**config.mk**
```make
export PLATFORM = asap7
export DESIGN_NAME = pic_nch_flat
export DESIGN_NICKNAME = d
export VERILOG_FILES = /design/src/rtl/pic_nch_if.sv /design/src/rtl/pic_nch.sv /design/src/flat_wrapper.sv
export SDC_FILE = /design/constraint.sdc
export NUM_CORES = 1
export LEC_CHECK = 0
export BUFFER_PORTS_ARGS = -buffer_cell BUFx4_ASAP7_75t_R
export CELL_PAD_IN_SITES_DETAIL_PLACEMENT = 0
export CELL_PAD_IN_SITES_GLOBAL_PLACEMENT = 1
export CORE_ASPECT_RATIO = 1.5
export CORE_MARGIN = 1.5
export CORE_UTILIZATION = 45
export CORNER = TC
export CTS_BUF_LIST = BUFx16f_ASAP7_75t_R
export CTS_CLUSTER_SIZE = 30
export DETAILED_ROUTE_END_ITERATION = 6
export GPL_TIMING_DRIVEN = 0
export PLACE_DENSITY = 0.77
export SKIP_LAST_GASP = 1
export SLEW_MARGIN = 20
export SYNTH_ARGS = -nofsm -noshare
export SYNTH_HDL_FRONTEND = slang
export SYNTH_SLANG_ARGS = --single-unit
```
**constraint.sdc**
```tcl
# times in ps, capacitances in fF
create_clock -name clk -period 390 [get_ports clk]
set_input_delay 19.5 -clock clk [delete_from_list [all_inputs] [get_ports clk]]
set_output_delay 19.5 -clock clk [all_outputs]
set_load 1 [all_outputs]
```
**src/rtl/pic_nch_if.sv**
```systemverilog
// pic_nch_if: register and interrupt bus between a CPU-side master and the pic_nch controller.
//   sel/wr/wdata/rdata : register access (0=CTRL, 1=IMR, 2=IRR, 3=ISR)
//   intreq             : interrupt request lines, synchronous to clk
//   intack             : single-cycle acknowledge from the CPU
//   intr               : registered interrupt request to the CPU
//   vec/vec_valid      : acknowledged channel index and its one-cycle qualifier
interface pic_nch_if #(
    parameter int NCH = 8,
    parameter int VW  = 3
);
    logic [1:0]     sel;
    logic           wr;
    logic [NCH-1:0] wdata;
    logic [NCH-1:0] rdata;
    logic [NCH-1:0] intreq;
    logic           intack;
    logic           intr;
    logic [VW-1:0]  vec;
    logic           vec_valid;

    modport master (output sel, wr, wdata, intreq, intack, input rdata, intr, vec, vec_valid);
    modport slave  (input sel, wr, wdata, intreq, intack, output rdata, intr, vec, vec_valid);
endinterface

```
**src/rtl/pic_nch.sv**
```systemverilog
// pic_nch: NCH-channel programmable interrupt controller with nested in-service priority.
//   clk   : rising-edge clock
//   reset : synchronous, active-high
//   bus   : pic_nch_if slave (register access, intreq/intack, intr, vec/vec_valid)
// Define PIC_ROTATE_EN for rotating priority; otherwise channel 0 is always highest.
module pic_nch #(
    parameter int NCH = 8,
    parameter int VW  = 3
) (
    input logic      clk,
    input logic      reset,
    pic_nch_if.slave bus
);
    localparam logic [VW:0] RMAX = (VW+1)'(NCH);

    logic           en, edge_mode;
    logic [NCH-1:0] imr, irr, isr, req_q, pend, set, irr_clr, isr_clr, ack_bit;
    logic [VW-1:0]  win;
    logic [VW:0]    win_rank, isr_rank;
    logic           qualify, ack;
    logic [VW-1:0]  order [NCH];

`ifdef PIC_ROTATE_EN
    logic [VW-1:0]  ptr, ptr_nxt;
    logic [NCH-1:0] eoi;

    // order[r] is the channel holding priority rank r, starting from the pointer
    for (genvar i = 0; i < NCH; i++) begin : g_ord
        logic [VW:0] s;
        assign s = {1'b0, ptr} + (VW+1)'(i);
        assign order[i] = (s >= RMAX) ? VW'(s - RMAX) : VW'(s);
    end

    // only bits actually in service count as an EOI for rotation
    assign eoi = isr_clr & isr;

    always_comb begin
        ptr_nxt = ptr;
        for (int i = 0; i < NCH; i++)
            if (eoi[i]) ptr_nxt = (i == NCH - 1) ? '0 : VW'(i + 1);
    end

    always_ff @(posedge clk) begin
        if (reset) ptr <= '0;
        else       ptr <= ptr_nxt;
    end
`else
    for (genvar i = 0; i < NCH; i++) begin : g_ord
        assign order[i] = VW'(i);
    end
`endif

    assign pend = irr & ~imr;

    // lowest rank wins; isr_rank is the rank of the highest-priority channel in service
    always_comb begin
        win      = '0;
        win_rank = RMAX;
        isr_rank = RMAX;
        for (int r = NCH - 1; r >= 0; r--) begin
            if (pend[order[r]]) begin
                win      = order[r];
                win_rank = (VW+1)'(r);
            end
            if (isr[order[r]]) isr_rank = (VW+1)'(r);
        end
    end

    assign qualify = en & (|pend) & (win_rank < isr_rank);
    // re-qualify at the ack edge so a stale intr cannot accept a now-blocked channel
    assign ack     = bus.intack & bus.intr & qualify;
    assign set     = edge_mode ? (bus.intreq & ~req_q) : bus.intreq;
    assign irr_clr = (bus.wr && bus.sel == 2'd2) ? bus.wdata : '0;
    assign isr_clr = (bus.wr && bus.sel == 2'd3) ? bus.wdata : '0;
    assign ack_bit = ack ? (NCH'(1) << win) : '0;

    assign bus.rdata = (bus.sel == 2'd0) ? NCH'({edge_mode, en}) :
                       (bus.sel == 2'd1) ? imr :
                       (bus.sel == 2'd2) ? irr : isr;

    always_ff @(posedge clk) begin
        if (reset) begin
            en            <= 1'b0;
            edge_mode     <= 1'b0;
            imr           <= '1;
            irr           <= '0;
            isr           <= '0;
            req_q         <= '0;
            bus.intr      <= 1'b0;
            bus.vec       <= '0;
            bus.vec_valid <= 1'b0;
        end else begin
            if (bus.wr && bus.sel == 2'd0) {edge_mode, en} <= bus.wdata[1:0];
            if (bus.wr && bus.sel == 2'd1) imr <= bus.wdata;
            // write clear first, then ack clear; a new request always wins
            irr           <= (irr & ~irr_clr & ~ack_bit) | set;
            isr           <= (isr & ~isr_clr) | ack_bit;
            req_q         <= bus.intreq;
            bus.intr      <= qualify;
            bus.vec_valid <= ack;
            if (ack) bus.vec <= win;
        end
    end
endmodule

```
**src/flat_wrapper.sv**
```systemverilog
// flat-port wrapper written by rule: the top's interface ports become plain ports
module pic_nch_flat 
#(
    parameter int NCH = 8,
    parameter int VW  = 3
)
  (clk, reset, bus_sel, bus_wr, bus_wdata, bus_intreq, bus_intack, bus_rdata, bus_intr, bus_vec, bus_vec_valid);
  pic_nch_if #(.NCH(NCH), .VW(VW)) bus_i ();
  input logic clk;
  input logic reset;
  input wire logic [$bits(bus_i.sel)-1:0] bus_sel;
  input wire logic [$bits(bus_i.wr)-1:0] bus_wr;
  input wire logic [$bits(bus_i.wdata)-1:0] bus_wdata;
  input wire logic [$bits(bus_i.intreq)-1:0] bus_intreq;
  input wire logic [$bits(bus_i.intack)-1:0] bus_intack;
  output wire logic [$bits(bus_i.rdata)-1:0] bus_rdata;
  output wire logic [$bits(bus_i.intr)-1:0] bus_intr;
  output wire logic [$bits(bus_i.vec)-1:0] bus_vec;
  output wire logic [$bits(bus_i.vec_valid)-1:0] bus_vec_valid;
  assign bus_i.sel = bus_sel;
  assign bus_i.wr = bus_wr;
  assign bus_i.wdata = bus_wdata;
  assign bus_i.intreq = bus_intreq;
  assign bus_i.intack = bus_intack;
  assign bus_rdata = bus_i.rdata;
  assign bus_intr = bus_i.intr;
  assign bus_vec = bus_i.vec;
  assign bus_vec_valid = bus_i.vec_valid;
  pic_nch #(.NCH(NCH), .VW(VW)) u_core (.clk(clk), .reset(reset), .bus(bus_i));
endmodule
```
==> results of run 1 <==
## Yosys cell counts
library cell  count
NOR3x1            1
OA222x2           1
OAI22x1           2
NOR2x1            9
OR3x1            11
AO21x1           31
AND4x2            1
BUFx2            13
OA211x2          13
OR2x2            14
NAND2x2           1
AOI21x1           3
AO22x1            6
OA22x2            7
AND5x1            2
NAND2x1          26
OR4x1             3
AND4x1            1
DFFHQNx1         39
AND3x2            1
BUFx6f            1
AO221x1           2
AO22x2            1
OA21x2           13
OAI21x1           6
AO32x1            3
AND3x1            6
AO211x2           1
AND5x2            1
AOI211x1          7
INVx1            32
AOI22x1           4
OR2x4             1
AND2x2           14
## state kept, by name, indices dropped and copies added, names as in the netlist
register and cells:
u_core.bus.intr 1, u_core.en 1, u_core.irr 8, u_core.edge_mode 1
u_core.isr 8, u_core.bus.vec_valid 1, u_core.bus.vec 3, u_core.req_q 8
u_core.imr 8
## worst paths after layout
kind	from	slack [ps]	to	cells past startpoint
worst max register to register	u_core.isr[2]	40	u_core.irr[5]	8
worst max-delay path	u_core.isr[2]	40	u_core.irr[5]	8
worst min register to register	u_core.bus.vec[2]	73	u_core.bus.vec[2]	2
worst min-delay path	bus_intreq[1]	9	u_core.req_q[1]	2
## final cells by class
| cell class | instances | area (um2) |
|---|---|---|
| timing repair buffer | 33 | 3.37 |
| inverter | 32 | 1.40 |
| fill | 422 | 32.9 |
| clock inverter | 3 | 0.190 |
| sequential | 39 | 11.4 |
| buffer | 14 | 1.09 |
| multi-input combinational | 192 | 20.3 |
| clock buffer | 5 | 1.60 |
| tap | 78 | 2.27 |
## power by group through the flow
stage / Sequential (mW) / Combinational [mW] / Clock (mW)
finish: 0.129 / 0.0523 / 0.140
global route: 0.129 / 0.0547 / 0.146
CTS: 0.129 / 0.0524 / 0.142
detailed placement: 0.132 / 0.0522 / 0
global placement: 0.132 / 0.0521 / 0
floorplan: 0.131 / 0.0372 / 0
## kinds of logic (layout without fill, tap and decap cells)
family / after synthesis / in the layout / synth area share (%)
AOI/OAI and AO/OA: 100 / 100 / 34.3
buffers and inverters: 46 / 87 / 7.30
and+or+nand+nor: 92 / 92 / 25.1
DFF: 39 / 39 / 33.3
## per-stage QoR
| step | std cells | area (um2) | hold WS (ps) | util [%] | setup WS, ps |
|---|---|---|---|---|---|
| 2_1_floorplan | 277 | 34.1 | 27.8 | - | 68.3 |
| 6_report | 396 | 41.6 | 8.80 | 55.8 | 40.4 |
| 3_3_place_gp | 388 | 39.8 | 52.7 | 53.4 | 42.1 |
| 3_5_place_dp | 388 | 39.8 | 52.8 | 53.4 | 41.0 |
| 5_1_grt | 396 | 41.6 | 7.45 | 55.8 | 34.4 |
| 4_1_cts | 396 | 41.6 | 7.91 | 55.8 | 42.7 |
## placed cells by master, fill, tap and decap left out, types with 13 or more instances in the layout
| cell | Yosys | routed |
|---|---|---|
| AO21x1 | 31 | 31 |
| OA211x2 | 13 | 13 |
| OA21x2 | 13 | 13 |
| INVx1 | 32 | 32 |
| DFFHQNx1 | 39 | 39 |
| AND2x2 | 14 | 14 |
| BUFx2 | 13 | 13 |
| NAND2x1 | 26 | 26 |
| BUFx4 | 0 | 33 |
| OR2x2 | 14 | 14 |
## per-layer routing
metal / track usage (%) / vias to the layer above / share of wire (%)
M7: 0 / - / 0
M6: 0 / 0 / 0
M5: 2.59 / 0 / 4.2
M4: 1.93 / 30 / 5.2
M3: 16.7 / 131 / 54
M2: 14.0 / 1419 / 36
M1: - / 1056 / -
## worst max-delay path, stage by stage (launching register included)
cell,delay [ps]
DFFHQNx1,73
AND4x2,52
AND5x2,45
NOR3x1,18
AO211x2,25
AO221x1,34
BUFx6f,24
NAND2x1,32
OA22x2,29
==> results.sh, run 1 <==
export IMPL_status="completed"
export IMPL_post_route_period_util_pct=89.6
export IMPL_relSlewSlack_pct=80.0
export IMPL_drt_pass1_iterations=3
export IMPL_yosysSeqAreaShare_pct=33.3
export IMPL_wl_per_cell_um=2.05
export IMPL_place_congestion=0.554
export IMPL_coreArea_um2=74.5
export IMPL_synth_nets=299
export IMPL_total_power_mw=0.322
export IMPL_clock_latency_ps=41
export IMPL_die_w_um=10.1
export IMPL_dp_hpwl_um=653
export IMPL_synth_area_um2=34.1
export IMPL_switching_power_mw=0.0796
export IMPL_tightest_slew_ps=64.1
export IMPL_htreeDepth=2
export IMPL_grt_start_max_net_pins=13
export IMPL_vdd_ir_drop_max_v=0.00298
export IMPL_cts_root_buf="BUFx16f"
export IMPL_synthTopCellsByArea="DFFHQNx1 33%, AO21x1 7.9%, NAND2x1 6.7%"
export IMPL_drt_total_wl_um=811
export IMPL_vias_per_cell=6.66
export IMPL_die_area_um2=138
export IMPL_p_leak_nw=38.6
export IMPL_yosysTopAreaCell="DFFHQNx1"
export IMPL_fin_setup_tns_ps=0
export IMPL_start_util_pct=45.8
export IMPL_cts_repair_resized=0
export IMPL_ys_types=34
export IMPL_syn_mean_instance_area_um2=0.123
export IMPL_drv_cap=0
export IMPL_drive_above_1_share_pct=39.0
export IMPL_p_sw_share_pct=24.7
export IMPL_row_count=39
export IMPL_path_max_fanout=10
export IMPL_grt_pass1_wl_mm=1.24
export IMPL_powerDensity_nw_per_um2=7740
export IMPL_grt_pass1_vias=2465
export IMPL_layout_min_cycle_time_ps=350
export IMPL_grt_setup_unrepaired="no"
export IMPL_final_nets=339
export IMPL_die_y_um=13.7
export IMPL_ant_nets=0
export IMPL_ios=35
export IMPL_clkTransAtPathRegs_ps=11
export IMPL_pwr_share_comb_pct=16.2
export IMPL_syn_inst=277
export IMPL_vias=2636
export IMPL_wl_m4_um=42
export IMPL_grt_overflow=0
export IMPL_fmaxAchievable_ghz=2.86
export IMPL_wl_m3_um=439
export IMPL_p_int_mw=0.242
export IMPL_port_buffers=33
export IMPL_crit_path_end_kind="flop"
export IMPL_post_cts_setup_buffer_count=0
export IMPL_yosys_area_top_type_share_pct=33.3
export IMPL_clockPowerShare_pct=43.6
export IMPL_setup_violations=0
export IMPL_n_antenna_cell=0
export IMPL_area_growth_pct=21.8
export IMPL_cts_hold_buffers=0
export IMPL_drt_m2_wl_um=294
export IMPL_drt_iter0_drc=46
export IMPL_grt_use_total_pct=7.33
export IMPL_start_kind="flop"
export IMPL_cts_tree="done"
export IMPL_power_frac_seq_pct=40.2
export IMPL_fin_skew_ps=2.59
export IMPL_worstPathArrival_ps=377
export IMPL_cts_buffers=5
export IMPL_route_detailed_drc=0
export IMPL_hold_viol=0
export IMPL_clock_path_buffers=2
export IMPL_report_final_slew_viol_count=0
export IMPL_hp_class="primary input to flop"
export IMPL_clock_sinks=39
export IMPL_required_ps=418
export IMPL_synth_warnings=1
export IMPL_synth_seq_cells=39
export IMPL_crit_type="flop to flop"
Power figures use the tool's default switching activity.
==> run 2: changes to the inputs <==
--- a/config.mk
+++ b/config.mk
@@ -16,6 +16,7 @@
 export CTS_CLUSTER_SIZE = 30
 export DETAILED_ROUTE_END_ITERATION = 6
 export GPL_TIMING_DRIVEN = 0
+export MAX_ROUTING_LAYER = M5
 export PLACE_DENSITY = 0.77
 export SKIP_LAST_GASP = 1
 export SLEW_MARGIN = 20
==> run 2 against run 1 <==
Effect of this change:
- routed wire length did not move
- sequential cell count did not move
- first-iteration DRC count rose by 8.7%
- critical path type unchanged
- non-clock buffer count did not move
- clock skew rose by 0.11 ps
- clock-buffer cell count did not move
- cell count did not move
- global-route usage rose by 2.2 points
- total power barely moved
- highest routed layer unchanged
- cell area did not move
==> results.sh, run 2 (synthesis gave the netlist of run 1 again) <==
export IMPL_route_detailed_drc=0
export IMPL_clkTransAtPathRegs_ps=11
export IMPL_final_nets=339
export IMPL_layout_min_cycle_time_ps=351
export IMPL_ant_nets=0
export IMPL_final_common_cell="DFFHQNx1"
export IMPL_worstPathArrival_ps=378
export IMPL_die_area_um2=138
export IMPL_pwr_share_comb_pct=16.2
export IMPL_clock_latency_ps=41
export IMPL_power_frac_seq_pct=40.2
export IMPL_area_sequential_um2=11.4
export IMPL_n_antenna_cell=0
export IMPL_n_fill_cell=422
export IMPL_status="completed"
export IMPL_drt_pass1_iterations=3
export IMPL_report_final_slew_viol_count=0
export IMPL_ios=35
export IMPL_htreeDepth=2
export IMPL_cts_hold_buffers=0
export IMPL_hp_class="primary input to flop"
export IMPL_layout_cells_most_common_list="39 x DFFHQNx1, 33 x BUFx4, 32 x INVx1"
export IMPL_place_congestion=0.603
export IMPL_path_buf_inv=1
export IMPL_powerDensity_nw_per_um2=7740
export IMPL_clock_sinks=39
export IMPL_grt_pass1_wl_mm=1.24
export IMPL_coreArea_um2=74.5
export IMPL_tightest_slew_ps=64.1
export IMPL_fin_hold_ws_ps=8.26
export IMPL_critPathMaxStageDelay_ps=73
export IMPL_cts_buffers=5
export IMPL_crit_slowest_cell="DFFHQNx1"
export IMPL_cts_repair_resized=0
export IMPL_crit_type="flop to flop"
export IMPL_wl_m3_um=442
export IMPL_grt_start_max_net_pins=13
export IMPL_path_max_fanout=10
export IMPL_port_buffers=33
export IMPL_clockPowerShare_pct=43.6
export IMPL_cts_tree="done"
export IMPL_total_power_mw=0.322
export IMPL_vias_per_cell=6.59
export IMPL_clock_path_buffers=2
export IMPL_die_y_um=13.7
export IMPL_grt_overflow=0
export IMPL_min_from="bus_intreq[1]"
export IMPL_p_sw_share_pct=24.8
export IMPL_start_util_pct=45.8
export IMPL_fmaxAchievable_ghz=2.85
export IMPL_grt_setup_unrepaired="no"
export IMPL_r2r_end="u_core.irr[4]"
export IMPL_grt_pass1_vias=2446
export IMPL_area_growth_pct=21.8
export IMPL_worstHoldEndpoint="u_core.req_q[1]"
export IMPL_hold_viol=0
export IMPL_p_leak_nw=38.6
export IMPL_fin_skew_ps=2.70
export IMPL_vias=2610
export IMPL_r2r_setup_slack_ps=39
export IMPL_wl_m4_um=38
export IMPL_drive_above_1_share_pct=39.0
export IMPL_r2r_start="u_core.isr[2]"
export IMPL_row_count=39
export IMPL_rr_worst_depth=8
export IMPL_cp_cell_sequence="AND4x2, AND5x2, NOR3x1, AO211x2, AO221x1, BUFx6f, NAND2x1, OA22x2"
export IMPL_wl_per_cell_um=2.05
export IMPL_drt_total_wl_um=811
export IMPL_drt_m2_wl_um=298
export IMPL_die_w_um=10.1
export IMPL_fin_setup_tns_ps=0
export IMPL_grt_use_total_pct=9.57
export IMPL_dr_max_layer_used="M5"
export IMPL_multi_input_area_um2=20.3
export IMPL_vdd_ir_drop_max_v=0.00298
export IMPL_post_cts_setup_buffer_count=0
export IMPL_start_kind="flop"
export IMPL_required_ps=418
export IMPL_hold_depth=2
export IMPL_p_int_mw=0.242
export IMPL_cts_root_buf="BUFx16f"
export IMPL_drt_iter0_drc=50
export IMPL_setup_violations=0
export IMPL_post_route_period_util_pct=89.9
export IMPL_crit_path_end_kind="flop"
export IMPL_relSlewSlack_pct=80.0
export IMPL_dp_hpwl_um=653
export IMPL_path_delay_family="simple AND/OR/NAND/NOR gates"
export IMPL_switching_power_mw=0.0797
export IMPL_drv_cap=0
==> run 2: cell counts in the layout (fill, tap and decap cells not counted) <==
Identical to the previous run, type by type.
==> run 2: area by class of cell <==
cell class	count	share of cell area, %
plain buffers	14	2.63
inverters	32	3.37
clock buffers	5	3.86
repair buffers	33	8.10
clock inverters	3	0.456
multi-input cells	192	48.8
flip-flops and latches	39	27.3
well taps	78	5.47
==> run 2: power groups by stage <==
stage               Clock [mW]  Sequential, mW  Combinational [mW]
floorplan                    0           0.131              0.0372
global placement             0           0.132              0.0521
detailed placement           0           0.132              0.0522
CTS                      0.142           0.129              0.0524
global route             0.146           0.129              0.0547
finish                   0.140           0.129              0.0522
==> run 2: metal layers <==
| metal | vias to the layer above | track usage [%] |
|---|---|---|
| M7 | - | - |
| M6 | 0 | - |
| M5 | 0 | 2.44 |
| M4 | 28 | 1.73 |
| M3 | 127 | 16.7 |
| M2 | 1399 | 14.3 |
| M1 | 1056 | - |
==> run 2: worst max path at each step <==
stage / start / end / depth (start not counted)
CTS: u_core.isr[2] / u_core.irr[4] / 8
finish: u_core.isr[2] / u_core.irr[4] / 8
floorplan: u_core.isr[2] / u_core.bus.vec[0] / 8
detailed placement: u_core.isr[2] / u_core.irr[4] / 8
global route: u_core.isr[2] / u_core.irr[4] / 8
global placement: u_core.isr[2] / u_core.irr[5] / 8
==> run 2: per-stage QoR <==
stage               utilization, %  std cells  area, um2  setup slack (ps)
floorplan                        -        277       34.1              68.3
global placement              53.4        388       39.8              42.0
detailed placement            53.4        388       39.8              40.9
CTS                           55.8        396       41.6              42.6
global route                  55.8        396       41.6              34.3
finish                        55.8        396       41.6              39.4
==> run 3: changes to the inputs <==
--- a/config.mk
+++ b/config.mk
@@ -18,6 +18,7 @@
 export GPL_TIMING_DRIVEN = 0
 export MAX_ROUTING_LAYER = M5
 export PLACE_DENSITY = 0.77
+export RECOVER_POWER = 25
 export SKIP_LAST_GASP = 1
 export SLEW_MARGIN = 20
 export SYNTH_ARGS = -nofsm -noshare
==> constraint.sdc (replaced) <==
# times in ps, capacitances in fF
create_clock -name clk -period 355 [get_ports clk]
set_input_delay 17.75 -clock clk [delete_from_list [all_inputs] [get_ports clk]]
set_output_delay 17.75 -clock clk [all_outputs]
set_load 1 [all_outputs]
==> run 3 against run 2 <==
Effect of this change:
- sequential share of layout area about the same
- first-iteration DRC count is the same
- die area unchanged
- critical endpoint unchanged
- largest power group unchanged
- critical path type unchanged
- register-to-register slack got worse by 31 ps
- combinational power is 10% higher
- setup slack worse by 31 ps
- sequential cell count unchanged
- maximum frequency up 1.0%
- cell count unchanged
- routed wire length unchanged
- clock-buffer cell count is the same
==> results.sh, run 3 (synthesis gave the netlist of run 1 again) <==
export IMPL_status="completed"
export IMPL_coreArea_um2=74.5
export IMPL_dpl_cell_count=388
export IMPL_fin_skew_ps=2.70
export IMPL_wl_m3_um=442
export IMPL_required_ps=383
export IMPL_clock_path_buffers=2
export IMPL_drt_iter0_drc=50
export IMPL_fmaxAchievable_ghz=2.88
export IMPL_n_fill_cell=422
export IMPL_area_growth_pct=21.8
export IMPL_port_buffers=33
export IMPL_drt_pass1_iterations=3
export IMPL_clockPowerShare_pct=43.6
export IMPL_final_util_pct=55.8
export IMPL_vias_per_cell=6.59
export IMPL_place_congestion=0.603
export IMPL_htreeDepth=2
export IMPL_die_w_um=10.1
export IMPL_p_leak_nw=38.6
export IMPL_path_max_fanout=10
export IMPL_grt_overflow=0
export IMPL_n_antenna_cell=0
export IMPL_worstPathArrival_ps=375
export IMPL_final_common_cell="DFFHQNx1"
export IMPL_cts_tree="done"
export IMPL_hp_class="primary input to flop"
export IMPL_clkTransAtPathRegs_ps=11
export IMPL_powerDensity_nw_per_um2=8500
export IMPL_start_kind="flop"
export IMPL_drive_above_1_share_pct=39.3
export IMPL_cts_buffers=5
export IMPL_ios=35
export IMPL_route_detailed_drc=0
export IMPL_fin_area_um2=41.6
export IMPL_place_ws_ps=5.93
export IMPL_dpl_instance_area_um2=39.8
export IMPL_wl_per_cell_um=2.05
export IMPL_multi_input_area_um2=20.3
export IMPL_relSlewSlack_pct=80.0
export IMPL_report_final_slew_viol_count=0
export IMPL_cts_hold_buffers=0
export IMPL_grt_setup_unrepaired="no"
export IMPL_cts_root_buf="BUFx16f"
export IMPL_tightest_slew_ps=64.1
export IMPL_p_int_mw=0.266
export IMPL_start_util_pct=45.8
export IMPL_fin_ws_ps=8.06
export IMPL_drt_m2_wl_um=298
export IMPL_fin_cells=396
export IMPL_layout_cells_most_common_list="38 x DFFHQNx1, 33 x BUFx4, 32 x INVx1"
export IMPL_drt_total_wl_um=811
export IMPL_hold_viol=0
export IMPL_grt_use_total_pct=9.57
export IMPL_vdd_ir_drop_max_v=0.00328
export IMPL_fin_hold_ws_ps=6.51
export IMPL_switching_power_mw=0.0876
export IMPL_fin_setup_tns_ps=0
export IMPL_vias=2610
export IMPL_dp_hpwl_um=653
export IMPL_post_route_period_util_pct=97.7
export IMPL_grt_pass1_vias=2446
export IMPL_die_y_um=13.7
export IMPL_row_count=39
export IMPL_cts_repair_resized=0
export IMPL_die_area_um2=138
export IMPL_clock_sinks=39
export IMPL_layout_min_cycle_time_ps=347
export IMPL_area_sequential_um2=11.4
export IMPL_crit_path_end_kind="flop"
export IMPL_drv_cap=0
export IMPL_pwr_share_comb_pct=16.2
export IMPL_post_cts_setup_buffer_count=0
export IMPL_crit_type="flop to flop"
export IMPL_grt_start_max_net_pins=13
export IMPL_power_frac_seq_pct=40.2
export IMPL_ant_nets=0
export IMPL_wl_m4_um=38
export IMPL_p_sw_share_pct=24.8
export IMPL_grt_pass1_wl_mm=1.24
export IMPL_clock_latency_ps=41
export IMPL_final_nets=339
export IMPL_setup_violations=0
export IMPL_total_power_mw=0.354
[run 3: power groups by stage]
stage	Sequential, mW	Clock (mW)	Combinational [mW]
after global placement	0.145	0	0.0572
after global routing	0.142	0.160	0.0601
after CTS	0.142	0.156	0.0576
after detailed placement	0.145	0	0.0574
final	0.142	0.154	0.0574
after floorplan	0.144	0	0.0408
[run 3: cell type report]
cell class,count,area share (%)
multi-input cells,192,48.8
flip-flops and latches,39,27.4
repair buffers,33,8.10
well taps,78,5.47
clock buffers,5,3.86
inverters,32,3.36
plain buffers,14,2.63
clock inverters,3,0.456
[run 3: final timing paths]
path	slack, ps	start	depth (start not counted)	end
worst min register to register	73	u_core.bus.vec[2]	2	u_core.bus.vec[2]
worst min-delay path	7	bus_intreq[1]	2	u_core.req_q[1]
worst max register to register	8	u_core.isr[0]	8	u_core.irr[4]
worst max-delay path	8	u_core.isr[0]	8	u_core.irr[4]
[run 3: critical path, stage by stage, from the launching register on]
cell and delay (ps):
DFFHQNx1 69, AND4x2 52, AND5x2 46, NOR3x1 18, AO211x2 25, AO221x1 34, BUFx6f 24, NAND2x1 32
OA22x2 30
[run 3: routing by layer]
| layer | vias to the layer above | share of wire (%) | GRT usage [%] |
|---|---|---|---|
| M5 | 0 | 3.8 | 2.44 |
| M4 | 28 | 4.7 | 1.73 |
| M2 | 1399 | 37 | 14.3 |
| M3 | 127 | 55 | 16.7 |
| M6 | 0 | 0 | - |
| M7 | - | 0 | - |
| M1 | 1056 | - | - |
